## src/rtl/vga_pkg.sv

```systemverilog
// Shared constants, register map and FSM encoding for the VGA fill engine.
package vga_pkg;

    localparam int unsigned H_VISIBLE = 640;
    localparam int unsigned V_VISIBLE = 480;
    localparam int unsigned FB_DEPTH  = H_VISIBLE * V_VISIBLE;
    localparam int unsigned FB_ADDR_W = 19;
    localparam int unsigned X_W       = 10;
    localparam int unsigned Y_W       = 9;
    localparam int unsigned COLOR_W   = 3;
    localparam int unsigned BUS_AW    = 3;
    localparam int unsigned BUS_DW    = 32;

    localparam logic [BUS_AW-1:0] REG_X0    = 3'd0;
    localparam logic [BUS_AW-1:0] REG_Y0    = 3'd1;
    localparam logic [BUS_AW-1:0] REG_W     = 3'd2;
    localparam logic [BUS_AW-1:0] REG_H     = 3'd3;
    localparam logic [BUS_AW-1:0] REG_COLOR = 3'd4;
    localparam logic [BUS_AW-1:0] REG_CTRL  = 3'd5;
    localparam logic [BUS_AW-1:0] REG_PIXEL = 3'd6;

    localparam int unsigned CTRL_START_BIT  = 0;
    localparam int unsigned CTRL_CLEAR_BIT  = 1;
    localparam int unsigned STAT_BUSY_BIT   = 0;
    localparam int unsigned STAT_DONE_BIT   = 1;
    localparam int unsigned STAT_ERR_BIT    = 2;
    localparam int unsigned PIX_COLOR_LSB   = 24;

    typedef enum logic [1:0] {
        ST_IDLE  = 2'd0,
        ST_SETUP = 2'd1,
        ST_FILL  = 2'd2,
        ST_DONE  = 2'd3
    } state_e;

endpackage

```

## src/rtl/vga_fill_engine_if.sv

```systemverilog
// CPU register bus plus framebuffer write port of the fill engine.
interface vga_fill_engine_if;
    import vga_pkg::*;

    logic                 bus_we;
    logic [BUS_AW-1:0]    bus_addr;
    logic [BUS_DW-1:0]    bus_wdata;
    logic [BUS_DW-1:0]    bus_rdata;
    logic                 fb_we;
    logic [FB_ADDR_W-1:0] fb_addr;
    logic [COLOR_W-1:0]   fb_data;
    logic                 done_pulse;

    modport master (
        output bus_we, bus_addr, bus_wdata,
        input  bus_rdata, fb_we, fb_addr, fb_data, done_pulse
    );

    modport slave (
        input  bus_we, bus_addr, bus_wdata,
        output bus_rdata, fb_we, fb_addr, fb_data, done_pulse
    );
endinterface

```

## src/rtl/vga_fill_addr_gen.sv

```systemverilog
// Clips the rectangle to the screen and walks it row by row, producing the
// address of the pixel that will be emitted in the following cycle.
module vga_fill_addr_gen
    import vga_pkg::*;
(
    input  logic                 clk,
    input  logic                 rst,
    input  logic                 load,
    input  logic                 advance,
    input  logic [X_W-1:0]       x0,
    input  logic [Y_W-1:0]       y0,
    input  logic [X_W-1:0]       w,
    input  logic [Y_W-1:0]       h,
    output logic                 empty_c,
    output logic                 last_c,
    output logic [FB_ADDR_W-1:0] addr_nxt_c
);

    logic [X_W:0]           x_room_c;
    logic [Y_W:0]           y_room_c;
    logic [X_W-1:0]         w_eff_c, w_eff_q, w_eff_d;
    logic [Y_W-1:0]         h_eff_c, h_eff_q, h_eff_d;
    logic [FB_ADDR_W-1:0]   row_base_c;
    logic [X_W-1:0]         col_q, col_d;
    logic [Y_W-1:0]         row_q, row_d;
    logic [FB_ADDR_W-1:0]   base_q, base_d;

    // Clip against the visible area; row_base is Y0*640+X0 via shifts.
    always_comb begin
        x_room_c   = (X_W+1)'(H_VISIBLE) - {1'b0, x0};
        y_room_c   = (Y_W+1)'(V_VISIBLE) - {1'b0, y0};
        w_eff_c    = ({1'b0, w} < x_room_c) ? w : x_room_c[X_W-1:0];
        h_eff_c    = ({1'b0, h} < y_room_c) ? h : y_room_c[Y_W-1:0];
        empty_c    = (x0 >= X_W'(H_VISIBLE)) || (y0 >= Y_W'(V_VISIBLE)) ||
                     (w == '0) || (h == '0);
        row_base_c = (FB_ADDR_W'(y0) << 9) + (FB_ADDR_W'(y0) << 7) + FB_ADDR_W'(x0);
    end

    always_comb begin
        col_d   = col_q;
        row_d   = row_q;
        base_d  = base_q;
        w_eff_d = w_eff_q;
        h_eff_d = h_eff_q;
        if (load) begin
            col_d   = '0;
            row_d   = '0;
            base_d  = row_base_c;
            w_eff_d = w_eff_c;
            h_eff_d = h_eff_c;
        end else if (advance) begin
            if (col_q == w_eff_q - X_W'(1)) begin
                col_d  = '0;
                row_d  = row_q + Y_W'(1);
                base_d = base_q + FB_ADDR_W'(H_VISIBLE);
            end else begin
                col_d  = col_q + X_W'(1);
            end
        end
        last_c     = (col_q == w_eff_q - X_W'(1)) && (row_q == h_eff_q - Y_W'(1));
        addr_nxt_c = base_d + FB_ADDR_W'(col_d);
    end

    always_ff @(posedge clk or posedge rst) begin
        if (rst) begin
            col_q   <= '0;
            row_q   <= '0;
            base_q  <= '0;
            w_eff_q <= '0;
            h_eff_q <= '0;
        end else begin
            col_q   <= col_d;
            row_q   <= row_d;
            base_q  <= base_d;
            w_eff_q <= w_eff_d;
            h_eff_q <= h_eff_d;
        end
    end

endmodule

```

## src/rtl/vga_fill_engine.sv

```systemverilog
// Memory-mapped rectangle fill engine driving the VGA framebuffer write port;
// also forwards single CPU pixel writes while idle.
module vga_fill_engine
    import vga_pkg::*;
(
    input  logic             clk,
    input  logic             rst,
    vga_fill_engine_if.slave bus
);

    logic [X_W-1:0]       x0_q, x0_d, w_q, w_d, sx0_q, sx0_d, sw_q, sw_d;
    logic [Y_W-1:0]       y0_q, y0_d, h_q, h_d, sy0_q, sy0_d, sh_q, sh_d;
    logic [COLOR_W-1:0]   color_q, color_d, scolor_q, scolor_d;
    logic                 done_q, done_d, err_q, err_d;
    state_e               state_q, state_d;
    logic                 fb_we_q, fb_we_d, done_pulse_q, done_pulse_d;
    logic [FB_ADDR_W-1:0] fb_addr_q, fb_addr_d;
    logic [COLOR_W-1:0]   fb_data_q, fb_data_d;

    logic                 start_c, clear_c, pix_wr_c, pix_ok_c;
    logic                 load_c, advance_c, empty_c, last_c;
    logic [FB_ADDR_W-1:0] pix_addr_c, addr_nxt_c;
    logic                 unused_c;

    assign unused_c = ^{bus.bus_wdata[31:27], bus.bus_wdata[23:19]};

    always_comb begin
        start_c    = bus.bus_we && (bus.bus_addr == REG_CTRL) && bus.bus_wdata[CTRL_START_BIT];
        clear_c    = bus.bus_we && (bus.bus_addr == REG_CTRL) && bus.bus_wdata[CTRL_CLEAR_BIT];
        pix_wr_c   = bus.bus_we && (bus.bus_addr == REG_PIXEL);
        pix_addr_c = bus.bus_wdata[FB_ADDR_W-1:0];
        pix_ok_c   = pix_wr_c && (state_q == ST_IDLE) && (pix_addr_c < FB_ADDR_W'(FB_DEPTH));
    end

    vga_fill_addr_gen u_addr_gen (
        .clk        (clk),
        .rst        (rst),
        .load       (load_c),
        .advance    (advance_c),
        .x0         (sx0_q),
        .y0         (sy0_q),
        .w          (sw_q),
        .h          (sh_q),
        .empty_c    (empty_c),
        .last_c     (last_c),
        .addr_nxt_c (addr_nxt_c)
    );

    always_ff @(posedge clk or posedge rst) begin
        if (rst) state_q <= ST_IDLE;
        else     state_q <= state_d;
    end

    always_comb begin
        state_d = state_q;
        case (state_q)
            ST_IDLE:  if (start_c) state_d = ST_SETUP;
            ST_SETUP: state_d = empty_c ? ST_DONE : ST_FILL;
            ST_FILL:  if (last_c) state_d = ST_DONE;
            ST_DONE:  state_d = ST_IDLE;
            default:  state_d = ST_IDLE;
        endcase
    end

    // Outputs are registered from the next state so fb_we aligns with FILL.
    always_comb begin
        load_c       = (state_q == ST_SETUP);
        advance_c    = (state_q == ST_FILL);
        fb_we_d      = 1'b0;
        fb_addr_d    = fb_addr_q;
        fb_data_d    = fb_data_q;
        done_pulse_d = (state_d == ST_DONE);
        if (state_d == ST_FILL) begin
            fb_we_d   = 1'b1;
            fb_addr_d = addr_nxt_c;
            fb_data_d = scolor_q;
        end else if (pix_ok_c) begin
            fb_we_d   = 1'b1;
            fb_addr_d = pix_addr_c;
            fb_data_d = bus.bus_wdata[PIX_COLOR_LSB +: COLOR_W];
        end
    end

    // Register file, shadows and sticky status.
    always_comb begin
        x0_d     = x0_q;
        y0_d     = y0_q;
        w_d      = w_q;
        h_d      = h_q;
        color_d  = color_q;
        sx0_d    = sx0_q;
        sy0_d    = sy0_q;
        sw_d     = sw_q;
        sh_d     = sh_q;
        scolor_d = scolor_q;
        done_d   = done_q;
        err_d    = err_q;
        if (bus.bus_we) begin
            case (bus.bus_addr)
                REG_X0:    x0_d    = bus.bus_wdata[X_W-1:0];
                REG_Y0:    y0_d    = bus.bus_wdata[Y_W-1:0];
                REG_W:     w_d     = bus.bus_wdata[X_W-1:0];
                REG_H:     h_d     = bus.bus_wdata[Y_W-1:0];
                REG_COLOR: color_d = bus.bus_wdata[COLOR_W-1:0];
                default:   ;
            endcase
        end
        if ((state_q == ST_IDLE) && start_c) begin
            sx0_d    = x0_q;
            sy0_d    = y0_q;
            sw_d     = w_q;
            sh_d     = h_q;
            scolor_d = color_q;
        end
        if (clear_c) begin
            done_d = 1'b0;
            err_d  = 1'b0;
        end
        if (state_d == ST_DONE)    done_d = 1'b1;
        if (pix_wr_c && !pix_ok_c) err_d  = 1'b1;
    end

    always_ff @(posedge clk or posedge rst) begin
        if (rst) begin
            x0_q         <= '0;
            y0_q         <= '0;
            w_q          <= '0;
            h_q          <= '0;
            color_q      <= '0;
            sx0_q        <= '0;
            sy0_q        <= '0;
            sw_q         <= '0;
            sh_q         <= '0;
            scolor_q     <= '0;
            done_q       <= 1'b0;
            err_q        <= 1'b0;
            fb_we_q      <= 1'b0;
            fb_addr_q    <= '0;
            fb_data_q    <= '0;
            done_pulse_q <= 1'b0;
        end else begin
            x0_q         <= x0_d;
            y0_q         <= y0_d;
            w_q          <= w_d;
            h_q          <= h_d;
            color_q      <= color_d;
            sx0_q        <= sx0_d;
            sy0_q        <= sy0_d;
            sw_q         <= sw_d;
            sh_q         <= sh_d;
            scolor_q     <= scolor_d;
            done_q       <= done_d;
            err_q        <= err_d;
            fb_we_q      <= fb_we_d;
            fb_addr_q    <= fb_addr_d;
            fb_data_q    <= fb_data_d;
            done_pulse_q <= done_pulse_d;
        end
    end

    // Combinational register read-back.
    always_comb begin
        bus.bus_rdata = '0;
        case (bus.bus_addr)
            REG_X0:    bus.bus_rdata = BUS_DW'(x0_q);
            REG_Y0:    bus.bus_rdata = BUS_DW'(y0_q);
            REG_W:     bus.bus_rdata = BUS_DW'(w_q);
            REG_H:     bus.bus_rdata = BUS_DW'(h_q);
            REG_COLOR: bus.bus_rdata = BUS_DW'(color_q);
            REG_CTRL: begin
                bus.bus_rdata[STAT_BUSY_BIT] = (state_q != ST_IDLE);
                bus.bus_rdata[STAT_DONE_BIT] = done_q;
                bus.bus_rdata[STAT_ERR_BIT]  = err_q;
            end
            default:   bus.bus_rdata = '0;
        endcase
    end

    assign bus.fb_we      = fb_we_q;
    assign bus.fb_addr    = fb_addr_q;
    assign bus.fb_data    = fb_data_q;
    assign bus.done_pulse = done_pulse_q;

endmodule

```

## src/flat_wrapper.sv

```systemverilog
// flat-port wrapper written by rule: the top's interface ports become plain ports
module vga_fill_engine_flat import vga_pkg::*;
  (clk, rst, bus_bus_we, bus_bus_addr, bus_bus_wdata, bus_bus_rdata, bus_fb_we, bus_fb_addr, bus_fb_data, bus_done_pulse);
  vga_fill_engine_if bus_i ();
  input  logic clk;
  input  logic rst;
  input wire logic [$bits(bus_i.bus_we)-1:0] bus_bus_we;
  input wire logic [$bits(bus_i.bus_addr)-1:0] bus_bus_addr;
  input wire logic [$bits(bus_i.bus_wdata)-1:0] bus_bus_wdata;
  output wire logic [$bits(bus_i.bus_rdata)-1:0] bus_bus_rdata;
  output wire logic [$bits(bus_i.fb_we)-1:0] bus_fb_we;
  output wire logic [$bits(bus_i.fb_addr)-1:0] bus_fb_addr;
  output wire logic [$bits(bus_i.fb_data)-1:0] bus_fb_data;
  output wire logic [$bits(bus_i.done_pulse)-1:0] bus_done_pulse;
  assign bus_i.bus_we = bus_bus_we;
  assign bus_i.bus_addr = bus_bus_addr;
  assign bus_i.bus_wdata = bus_bus_wdata;
  assign bus_bus_rdata = bus_i.bus_rdata;
  assign bus_fb_we = bus_i.fb_we;
  assign bus_fb_addr = bus_i.fb_addr;
  assign bus_fb_data = bus_i.fb_data;
  assign bus_done_pulse = bus_i.done_pulse;
  vga_fill_engine u_core (.clk(clk), .rst(rst), .bus(bus_i));
endmodule
```

## config.mk

```make
export PLATFORM = asap7
export DESIGN_NAME = vga_fill_engine_flat
export DESIGN_NICKNAME = d
export VERILOG_FILES = /design/src/rtl/vga_pkg.sv /design/src/rtl/vga_fill_engine_if.sv /design/src/rtl/vga_fill_addr_gen.sv /design/src/rtl/vga_fill_engine.sv /design/src/flat_wrapper.sv
export SDC_FILE = /design/constraint.sdc
export NUM_CORES = 1
export LEC_CHECK = 0
export ABC_AREA = 1
export BUFFER_PORTS_ARGS = -buffer_cell BUFx2_ASAP7_75t_R
export CAP_MARGIN = 30
export CORE_MARGIN = 1
export CORE_UTILIZATION = 35
export CORNER = TC
export CTS_CLUSTER_SIZE = 12
export DETAILED_ROUTE_END_ITERATION = 10
export SLEW_MARGIN = 20
export SYNTH_ARGS = -nofsm -noshare
export SYNTH_HDL_FRONTEND = slang
export SYNTH_SLANG_ARGS = --single-unit
```

## constraint.sdc

```tcl
# times in ps, capacitances in fF
create_clock -name clk -period 620 [get_ports clk]
set_input_delay 0 -clock clk [delete_from_list [all_inputs] [get_ports clk]]
set_output_delay 0 -clock clk [all_outputs]
set_load 3 [all_outputs]
```

Yosys cells after proc, flatten, opt, wreduce, memory -nomap -nowiden
Index checks and enable logic that the tools add are counted.
{ "word_totals": {"reg_bits": 167, "latch_bits": 0, "mem_bits_rw": 0, "romBits": 0, "inputBits": 38, "output_inout_bits": 56, "word_cells": 105, "memories": 0} }
{ "classes": {"addsub": 10, "n_mul": 0, "div_mod_pow": 0, "n_lt_le_gt_ge": 5, "n_eq_ne": 13, "shift": 0, "mux": 26, "bitwise_logic": 0, "n_reduce_logical": 29} }
{ "ops": {"columns": ["operator", "count"], "rows": [
  ["$mux 19", 5],
  ["$mux 10", 4],
  ["$add 19x10->19", 2],
  ["$mux 9", 4],
  ["$pmux 7 s4", 1],
  ["$add 18x16->19", 1],
  ["$add 19x10->19 const B", 1],
  ["$lt 19x19->1 const B", 1],
  ["$pmux 3 s6", 1],
  ["$reduce_and 2->1", 6],
  ["$reduce_bool 2->1", 6],
  ["$lt 10x11->1", 1],
  ["$sub 10x10->11 const A", 1],
  ["$add 10x1->10 const B", 1],
  ["$eq 10x10->1", 1],
  ["$ge 10x10->1 const B", 1],
  ["$logic_not 10->1", 1],
  ["$lt 9x10->1", 1],
  ["$sub 10x1->10 const B", 1],
  ["$sub 9x9->10 const A", 1],
  ["$add 9x1->9 const B", 1],
  ["$eq 3x3->1 const B", 3],
  ["$eq 9x9->1", 1],
  ["$ge 9x9->1 const B", 1],
  ["other kinds (15)", 36]
]} }

Depth between registers and ports, before layout
Gate-level depths: netlist (run 1).
{ "logic_depth": {"ltp_word": 8, "mapped_depth": 23, "ltp_nobuf": 22} }

Cells and area by module
From an unflattened synthesis (run 1), not the netlist that was laid out.
{ "unflattened": {"cells_unflattened": 1419, "area_unflattened_um2": 181.638} }
{ "modules_own_cells": {"columns": ["mod", "n_inst", "cells_per_inst", "area_per_inst_um2", "seq_area_each_um2"], "rows": [
  ["vga_fill_addr_gen", 1, 747, 92.189, 21.608],
  ["vga_fill_engine", 1, 672, 89.448, 41.699]
]} }

Worst setup path before layout (run 1)
OpenSTA, ideal clock, no wires.
{ "synth_timing": {"path_type": "register -> register", "from": "reg u_core.u_addr_gen.w_eff_q[0]", "to": "reg u_core.fb_addr_q[12], in the netlist u_core.bus.fb_addr[12]", "setup_ps": 22.0, "arrival_ps": 537.9, "required_time_ps": 598.0, "setup_slack_ps": 60.1, "path_stages_with_launch": 22, "n_path_buf": 1, "period_less_slack_ps": 559.9, "cell_sequence": "DFFASRHQNx1 NAND2x2 NOR2x2 NAND2x2 INVx2 NOR2x1 XOR2x2 NOR2x2 INVx5 OAI21x1 BUFx6f NOR3x1 FAx1 INVx1 NAND3x1 AOI21x1 NAND2x1 NOR2x1 OAI21x1 NAND2x1 AO21x1 AOI21x1"} }
{ "synth_via": {"elab_chain_len": 7, "word_cells_on_any_way": 15, "classes_between": "add/sub: 2; eq/ne: 2; mux: 9; reduce/logical: 2"} }
{ "synth_lines": {"columns": ["item", "line_no", "source"], "rows": [
  ["from (decl)", "vga_fill_addr_gen.sv:21", "logic [X_W-1:0] w_eff_c, w_eff_q, w_eff_d;"],
  ["from (signal assigned)", "vga_fill_addr_gen.sv:75", "w_eff_q <= w_eff_d;"],
  ["$sub 10x1->10 *", "vga_fill_addr_gen.sv:52, vga_fill_addr_gen.sv:60", null],
  ["$eq 10x10->1 *", "vga_fill_addr_gen.sv:52, vga_fill_addr_gen.sv:60", null],
  ["$mux 19, or another cell as far along", "vga_fill_addr_gen.sv:52", "if (col_q == w_eff_q - X_W'(1)) begin"],
  ["$mux 19, or another cell as far along", "vga_fill_addr_gen.sv:51", "end else if (advance) begin"],
  ["$mux 19, or another cell as far along", "vga_fill_addr_gen.sv:45", "if (load) begin"],
  ["$add 19x10->19 / $eq 2x2->1 (equally long branches)", "vga_fill_addr_gen.sv:61, vga_fill_engine.sv:73", null],
  ["$mux 19 / $reduce_bool 2->1 (equally long branches)", null, null],
  ["to (signal assigned)", "vga_fill_engine.sv:155", "fb_addr_q <= fb_addr_d;"],
  ["to (decl)", "vga_fill_engine.sv:17", "logic [FB_ADDR_W-1:0] fb_addr_q, fb_addr_d;"]
]} }
Mark *: on every way between the ends. The rest lies on a longest branch, timed or not.
A chain may end at the register's enable or synchronous reset.

Worst setup path after layout (run 1)
{ "layout_timing": {"from": "reg u_core.u_addr_gen.w_eff_q[3]", "to": "reg u_core.fb_addr_q[11], in the netlist u_core.bus.fb_addr[11]"} }
{ "layout_via": {"elab_chain_len": 7, "word_cells_on_any_way": 15, "classes_between": "add/sub: 2; eq/ne: 2; mux: 9; reduce/logical: 2"} }
{ "layout_lines": {"columns": ["item", "line_no", "source"], "rows": [
  ["$sub 10x1->10", "vga_fill_addr_gen.sv:52", null],
  ["$eq 10x10->1", "vga_fill_addr_gen.sv:52", null],
  ["$mux 10", "vga_fill_addr_gen.sv:52", null],
  ["$mux 10", "vga_fill_addr_gen.sv:51", null],
  ["$mux 10", "vga_fill_addr_gen.sv:45", null],
  ["net u_core.u_addr_gen.col_d[4]", "vga_fill_addr_gen.sv:24", "logic [X_W-1:0] col_q, col_d;"],
  ["$add 19x10->19", "vga_fill_addr_gen.sv:61", "addr_nxt_c = base_d + FB_ADDR_W'(col_d);"],
  ["$mux 19", "vga_fill_engine.sv:73", "if (state_d == ST_FILL) begin"]
]} }
The timed path passes the listed nets, and every way through them passes these cells.

==> impl_metrics.toml, run 1 <==
[logic_synthesis]
ys.flop_type = "DFFASRHQNx1"
synthDistinctLibCells = 45
ys_seq_area_share_pct = 37.0
async_flop_share_pct = 100
synth_commonest_cells = "224 x INVx1, 185 x NOR2x1, 167 x DFFASRHQNx1"
yosysMostFrequentCell = "INVx1"
netlist_area_um2 = 171
synth_area_leaders = "DFFASRHQNx1 37%, NOR2x1 9.4%, AO21x1 7.5%, INVx1 5.7%, NAND2x1 5.1%"
yosysTopAreaCell = "DFFASRHQNx1"
synth-seq-cells = 167
yosysTopAreaCellShare_pct = 37.0
syn_inst = 1331
ys.warnings.count = 1
synth_area_per_cell_um2 = 0.129

[hold_path]
hp-class = "in -> reg"
min_to = "u_core.x0_q[3]"
min_from = "bus_bus_wdata[3]"
hold_path_depth = 6

[place]
portBuffers = 61
pre_cts_ws_ps = 30.6
hpwlAfterDp_um = 2860
gp_congestion = 0.596

[floorplanning]
rows = 81
core_um2 = 483
initial_utilization_pct = 35.5
die_x_um = 24.1
boundaryPins = 94
die_area_um2 = 582
die_h_um = 24.1

[power]
ir_drop_v = 0.00381
power_density_nw_per_um2 = 11400
power.leakage_nw = 132

[finish]
register_area_um2 = 63.3
nFillCells = 2386
layout.nets = 1687
syn2layout_area_growth_pct = 17.0
drive_gt1_share_pct = 22.6
multiInputGateArea_um2 = 92.2
antenna-diode-count = 0

[detailed_routing]
drtAntennaViolNets = 0
drc_errors = 0
vias_per_cell = 6.71
wl_um = 3740
drt-initial-drc-count = 285
firstDrtPassIters = 3
wl_per_cell_um = 2.06
vias = 12200

[timing]
rsz0062_at_grt = "no"
setup_ws_ps = 31.9
max_freq_mhz = 1700
slew_headroom_pct = 29.9
setup-tns-final_ps = 0
whs_ps = 8.38
worstMarginPinSlew_ps = 224
hold_viol_final = 0
drv_slew = 0
setup_violations = 0
layout_worst_path_cycle_share_pct = 94.9
finalClockSkew_ps = 8.82
fin_crit_ps = 588

[clock_tree]
insertion_delay_ps = 82
clockBufferDepth = 2
path_clk_slew_ps = 15
htreeDepth = 4
ctsResizeCount = 0
cts_made_buffers = 17
cts_root_buffer = "BUFx8"
clock_sinks = 167
cts_tree = "done"

[worst_setup_path]
rr_worst_depth = 18
r2r-end = "u_core.bus.fb_addr[11]"
crit_type = "reg -> reg"
path_max_fanout = 11
cp-start-kind = "flop"
reg2reg_from = "u_core.u_addr_gen.w_eff_q[3]"
worstSetupEndpointType = "flop"
required_ps = 682
r2r_slack_ps = 32
critPathArrivalTime_ps = 650

[grt]
grt_pass1_wl_um = 5810
grt_max_degree = 83
grt_overflow_total = 0
grtUsageTotal_pct = 7.84
grt_pass1_vias = 11000

[job]
cap_violations = 0

[outcome]
status = "finished clean"
==> critical path, cell delays in order, from the launching register on <==
cell	delay, ps
DFFASRHQNx1	85
NAND2x1	28
NOR2x1	29
NAND3x2	36
NOR3x1	22
OAI21x1	34
NOR2x2	30
AOI21x1	61
AND2x2	42
NAND2x1	15
AND2x2	29
NAND2x1	14
NOR2x1	19
NAND3x1	31
NAND2x2	18
NAND2x1	19
AOI21x1	14
OAI21x1	15
BUFx2	20
==> cell type report <==
cell class                 count  share of cell area (%)
multi-input combinational    859                    46.0
clock inverter                12                    1.07
tie                          189                    4.12
sequential                   167                    31.6
inverter                     229                    5.10
timing repair buffer         181                    6.86
clock buffer                  20                    2.92
tap                          162                    2.36
==> state kept, by name (all words and copies together), names as in the netlist, 2 cells and up <==
register,cells
u_core.bus.fb_addr,19
u_core.u_addr_gen.base_q,19
u_core.sw_q,10
u_core.sx0_q,10
u_core.u_addr_gen.col_q,10
u_core.u_addr_gen.w_eff_q,10
u_core.w_q,10
u_core.x0_q,10
u_core.h_q,9
u_core.sh_q,9
u_core.sy0_q,9
u_core.u_addr_gen.h_eff_q,9
u_core.u_addr_gen.row_q,9
u_core.y0_q,9
u_core.bus.fb_data,3
u_core.color_q,3
u_core.scolor_q,3
u_core.state_q,2
==> through the flow <==
| stage | utilization, % | instances | instance area [um2] | total power, mW |
|---|---|---|---|---|
| 2_1_floorplan | - | 1518 | 180 | 1.72 |
| 3_3_place_gp | 38.3 | 1687 | 185 | 1.88 |
| 3_5_place_dp | 38.3 | 1687 | 185 | 1.89 |
| 4_1_cts | 41.4 | 1816 | 200 | 2.28 |
| 5_1_grt | 41.5 | 1819 | 200 | 2.37 |
| 6_report | 41.5 | 1819 | 200 | 2.28 |
==> repair_timing <==
action                                  in CTS  in global routing
setup buffers                                0                  2
hold buffers                                97                  1
hold endpoints to repair                   150                  1
endpoints found under the setup margin       0                  2
==> cell families after synthesis <==
| family | Yosys count | share of synthesized area [%] |
|---|---|---|
| fa+ha+maj | 10 | 0.979 |
| xor+xnor | 65 | 6.12 |
| compound gates | 357 | 22.5 |
| flops | 167 | 37.0 |
| simple gates | 427 | 24.2 |
| other cells | 2 | 0.0511 |
| buf+inv | 303 | 9.21 |
==> where the power goes <==
group          switching, mW  internal (mW)  total (mW)
combinational          0.739          0.567        1.31
clock                  0.155          0.212       0.367
sequential             0.133          0.470       0.604
total                   1.03           1.25        2.28
==> cell usage in the layout (no fill, tap or decap), drive strengths merged <==
master     netlist  routed
AND2            37      37
AND3            33      33
AND4             5       5
AND5             2       2
AO21           147     147
AO22             5       5
AO221           17      17
AO32            15      15
AOI21           58      58
AOI22            3       3
AOI221           2       2
BUF             74     201
CKINVDC          0       4
DFFASRHQN      167     167
FA               5       5
INV            229     237
MAJ              5       5
NAND2          111     111
NAND3           21      21
NOR2           193     193
NOR3            13      13
OA21            23      23
OA211            3       3
OA22             1       1
OAI21           63      63
OAI22           20      20
OR2              2       2
OR3             10      10
TIEHI            1     167
TIELO            1      22
XNOR2           13      13
XOR2            52      52
==> layer usage <==
layer | track usage (%) | wire [um] | vias to the layer above
M1 | - | - | 4672
M2 | 18.7 | 1540 | 6892
M3 | 16.3 | 1910 | 579
M4 | 1.54 | 236 | 58
M5 | 1.66 | 60 | 0
M6 | 0 | 0 | 0
M7 | 0 | 0 | -
==> worst max path at each step <==
stage	from	slack, ps	depth (start not counted)	to
2_1_floorplan	u_core.u_addr_gen.w_eff_q[0]	60	21	u_core.bus.fb_addr[12]
3_3_place_gp	u_core.u_addr_gen.w_eff_q[2]	38	20	u_core.bus.fb_addr[12]
3_5_place_dp	u_core.u_addr_gen.w_eff_q[2]	31	22	u_core.bus.fb_addr[15]
4_1_cts	u_core.u_addr_gen.w_eff_q[2]	32	22	u_core.bus.fb_addr[15]
5_1_grt	u_core.u_addr_gen.w_eff_q[3]	3	20	u_core.bus.fb_addr[11]
6_report	u_core.u_addr_gen.w_eff_q[3]	32	18	u_core.bus.fb_addr[11]
(Power assumes the default switching activity.)
==> run 2: changes to the inputs <==
RECOVER_POWER = 25   (was default)
==> impl_metrics.toml, run 2 (same netlist as run 1, synthesis figures left out) <==
[clock_tree]
cts_root_buffer = "BUFx8"
clock_sinks = 167
htreeDepth = 4
insertion_delay_ps = 82
cts_made_buffers = 17
clockBufferDepth = 2
cts_tree = "done"
path_clk_slew_ps = 15

[detailed_routing]
wl_per_cell_um = 2.06
dr_wl_m3_um = 1910
firstDrtPassIters = 3
drt-initial-drc-count = 282
drtAntennaViolNets = 0
drt-m2-wl_um = 1530
vias_per_cell = 6.70
wl_um = 3740
drc_errors = 0
vias = 12200
wl_m4_um = 236

[power]
power.total_mw = 2.28
ir_drop_v = 0.00381
power.leakage_nw = 132
power_density_nw_per_um2 = 11400

[finish]
final_common_cell = "INVx1"
antenna-diode-count = 0
stdcell_area_um2 = 200
instances_no_fill = 1819
syn2layout_area_growth_pct = 16.9
final_cell_mix = "223 x INVx1, 185 x NOR2x1, 167 x DFFASRHQNx1, 167 x TIEHIx1, 160 x BUFx2"
drive_gt1_share_pct = 22.6
multiInputGateArea_um2 = 92.2
nFillCells = 2388
register_area_um2 = 63.3
layout.nets = 1687

[timing]
worstMarginPinSlew_ps = 620
setup-tns-final_ps = 0
slew_headroom_pct = -93.7
layout_worst_path_cycle_share_pct = 94.9
max_freq_mhz = 1700
rsz0062_at_grt = "no"
hold_viol_final = 0
setup_violations = 0
drv_slew = 149
fin_crit_ps = 588
whs_ps = 8.37
finalClockSkew_ps = 8.82

[worst_setup_path]
critPathArrivalTime_ps = 650
required_ps = 682
slowest_delay_ps = 85
crit_start = "u_core.u_addr_gen.w_eff_q[3]"
cp-start-kind = "flop"
cpMostUsedCell = "NAND2x1"
crit_type = "reg -> reg"
crit_family = "simple AND/OR/NAND/NOR gates"
worstPathCellList = "NAND2x1 -> NOR2x1 -> NAND3x2 -> NOR3x1 -> OAI21x1 -> NOR2x2 -> AOI21x1 -> AND2x2 -> NAND2x1 -> AND2x2 -> NAND2x1 -> NOR2x1 -> NAND3x1 -> NAND2x2 -> NAND2x1 -> AOI21x1 -> OAI21x1 -> BUFx2"
critPathSlowestCell = "DFFASRHQNx1"
reg2reg_from = "u_core.u_addr_gen.w_eff_q[3]"
cp_num_buf_inv = 1
rr_worst_depth = 18
worstSetupEndpointType = "flop"
path_max_fanout = 11
r2r_slack_ps = 32
critical_path_depth = 18

[grt]
use_m4_pct = 1.54
use_m2_pct = 18.7
grt_max_degree = 83
grt-busiest-layer = "M2"
grtUsagem3_pct = 16.3
grtUsageTotal_pct = 7.84
grt_pass1_vias = 11000
grt_pass1_wl_um = 5810
grt_overflow_total = 0

[place]
dp.cells = 1687
gp_congestion = 0.596
hpwlAfterDp_um = 2860
place_area_um2 = 185
portBuffers = 61

[floorplanning]
initial_utilization_pct = 35.5
core_um2 = 483
boundaryPins = 94
die_area_um2 = 582
rows = 81
die_h_um = 24.1
die_x_um = 24.1

[outcome]
status = "finished, violations left"
violations = "capacitance limit, slew limit"

[job]
cap_violations = 1

[hold_path]
min_from = "bus_bus_wdata[3]"
hold_path_depth = 6
hp-class = "in -> reg"
run 2: changes by cell type in the layout (fill, tap and decap cells not counted):
cell    change
BUFx2       +1
BUFx6f      -1
INVx1       +1
INVx4       -1
run 2: where the power goes:
group / switching [mW] / leakage (nW) / internal (mW)
clock: 0.155 / 10.8 / 0.212
combinational: 0.738 / 93.0 / 0.567
sequential: 0.133 / 28.3 / 0.471
total: 1.03 / 132 / 1.25
run 2: tightest hold or removal path: stages:
cell    delay [ps]
BUFx2           15
BUFx2           17
BUFx2           17
BUFx2           19
AO21x1          20
BUFx2           18
run 2: path summary, 6_finish.rpt:
path	endpoint
worst max-delay path	u_core.bus.fb_addr[11]
worst min-delay path	u_core.x0_q[3]
worst max register to register	u_core.bus.fb_addr[11]
worst min register to register	u_core.done_q
max in group asynchronous	u_core.sw_q[7]
min in group asynchronous	u_core.bus.fb_addr[0]
run 2: through the flow:
step	setup WS (ps)	util, %
3_5_place_dp	30.6	38.3
6_report	31.9	41.5
2_1_floorplan	60.1	-
3_3_place_gp	38.2	38.3
5_1_grt	3.08	41.5
4_1_cts	32.4	41.4
run 2: cell type report:
| cell class | instances | area share (%) |
|---|---|---|
| inverter | 229 | 5.08 |
| sequential | 167 | 31.6 |
| timing repair buffer | 181 | 6.83 |
| tie | 189 | 4.13 |
| tap | 162 | 2.36 |
| multi-input combinational | 859 | 46.0 |
| clock inverter | 12 | 1.07 |
| clock buffer | 20 | 2.93 |
run 2: timing repair:
item,4_1_cts,5_1_grt
hold endpoints to repair,150,1
gates resized for setup,0,0
hold buffers,97,1
setup buffers,0,2
endpoints found under the setup margin,0,2
run 2: layer usage:
| metal | share of wire (%) | vias to the layer above |
|---|---|---|
| M7 | 0 | - |
| M5 | 1.6 | 0 |
| M4 | 6.3 | 58 |
| M1 | - | 4672 |
| M6 | 0 | 0 |
| M3 | 51 | 577 |
| M2 | 41 | 6887 |
==> run 3: changes to the inputs <==
CORE_ASPECT_RATIO = 1.2   (was default)
REMOVE_ABC_BUFFERS = 1   (was default)
==> impl_metrics.toml, run 3 (same netlist as run 1, synthesis figures left out) <==
[outcome]
status = "finished, violations left"
violations = "slew limit"

[finish]
layout.nets = 1687
instances_no_fill = 1835
final_cell_mix = "223 x INVx1, 185 x NOR2x1, 167 x DFFASRHQNx1, 167 x TIEHIx1, 161 x BUFx2"
final_common_cell = "INVx1"
syn2layout_area_growth_pct = 17.2
drive_gt1_share_pct = 22.6
stdcell_area_um2 = 201
antenna-diode-count = 0
post-route-util_pct = 41.5

[timing]
layout_worst_path_cycle_share_pct = 95.1
finalClockSkew_ps = 9.45
rsz0062_at_grt = "no"
setup_ws_ps = 30.3
whs_ps = 4.91
max_freq_mhz = 1700
worstMarginPinSlew_ps = 473
hold_viol_final = 0
slew_headroom_pct = -47.8
setup-tns-final_ps = 0
drv_slew = 97
setup_violations = 0
fin_crit_ps = 590

[detailed_routing]
wl_um = 3740
drc_errors = 0
vias_per_cell = 6.60
wl_per_cell_um = 2.04
vias = 12100
drtAntennaViolNets = 0
firstDrtPassIters = 4
drt-initial-drc-count = 260

[worst_setup_path]
worstPathCellList = "NAND2x2 -> NOR2x2 -> NAND2x2 -> INVx2 -> NOR2x1 -> XOR2x2 -> NOR2x2 -> INVx5 -> OAI21x1 -> NOR3x1 -> FAx1 -> INVx1 -> NAND3x1 -> AOI21x1 -> NAND2x1 -> NOR2x1 -> OAI21x1 -> NAND2x1 -> AO21x1 -> AOI21x1"
critPathArrivalTime_ps = 650
slowest_delay_ps = 86
worstSetupEndpointType = "flop"
crit_type = "reg -> reg"
path_max_fanout = 5
cp-start-kind = "flop"
reg2reg_from = "u_core.u_addr_gen.w_eff_q[2]"
r2r-end = "u_core.bus.fb_addr[12]"
critPathSlowestCell = "DFFASRHQNx1"
required_ps = 681
rr_worst_depth = 20
r2r_slack_ps = 30

[place]
pre_cts_ws_ps = 32.4
place_area_um2 = 186
dp.cells = 1705
portBuffers = 61
gp_congestion = 0.558
hpwlAfterDp_um = 2840

[floorplanning]
die_x_um = 22.2
core_um2 = 484
initial_utilization_pct = 35.4
rows = 89
die_h_um = 26.2
die_area_um2 = 582
boundaryPins = 94

[power]
power_density_nw_per_um2 = 11300
power.leakage_nw = 132
ir_drop_v = 0.00363
power.total_mw = 2.27

[grt]
grt_pass1_wl_um = 5790
grt_max_degree = 97
grtUsageTotal_pct = 7.85
grt_overflow_total = 0
grt_pass1_vias = 10900

[clock_tree]
cts_made_buffers = 17
clockBufferDepth = 2
cts_root_buffer = "BUFx8"
insertion_delay_ps = 82
cts_tree = "done"
clock_sinks = 167
htreeDepth = 4
path_clk_slew_ps = 17
ctsResizeCount = 0

[hold_path]
min_to = "u_core.bus.fb_addr[11]"
min_from = "bus_bus_wdata[11]"
hp-class = "in -> reg"
hold_path_depth = 7

[job]
cap_violations = 0
-- run 3: where the power goes --
part / internal [mW] / leakage, nW / switching, mW
logic: 0.566 / 92.8 / 0.736
clock network: 0.199 / 10.5 / 0.162
registers: 0.470 / 28.3 / 0.137
-- run 3: area by class of cell --
class	count	area, um2
multi-input combinational	859	92.2
fill	2410	283
clock inverter	14	2.80
clock buffer	18	5.38
tie	189	8.27
sequential	167	63.3
tap	178	5.19
timing repair buffer	181	13.6
inverter	229	10.2
-- run 3: critical path: cells and delay by family, from the launching register on --
| family | cells | cell delay (ps) |
|---|---|---|
| simple gates | 10 | 243 |
| flops | 1 | 86 |
| compound gates | 5 | 121 |
| xor+xnor | 1 | 32 |
| fa+ha+maj | 1 | 39 |
| buf+inv | 3 | 44 |
-- run 3: how the worst max path moves through the flow --
stage	from	to	slack [ps]	cells past startpoint
finish	u_core.u_addr_gen.w_eff_q[2]	u_core.bus.fb_addr[12]	30	20
floorplan	u_core.state_q[1]	u_core.bus.fb_addr[14]	-274	14
CTS	u_core.u_addr_gen.w_eff_q[2]	u_core.bus.fb_addr[12]	32	20
global route	u_core.u_addr_gen.w_eff_q[2]	u_core.bus.fb_addr[12]	0.8	20
global placement	u_core.u_addr_gen.w_eff_q[2]	u_core.bus.fb_addr[12]	39	20
detailed placement	u_core.u_addr_gen.w_eff_q[2]	u_core.bus.fb_addr[12]	32	20
-- run 3: layer usage --
metal / global-route usage [%] / vias to the layer above / wire length, um
M7: 0 / - / 0
M6: 0 / 0 / 0
M5: 1.86 / 0 / 82
M4: 1.56 / 54 / 240
M3: 17.0 / 522 / 1990
M2: 17.6 / 6862 / 1430
M1: - / 4672 / -
-- run 3: repair_timing --
action,in CTS,in global routing
endpoints found under the hold margin,136,0
setup buffers,0,0
hold buffers,98,0
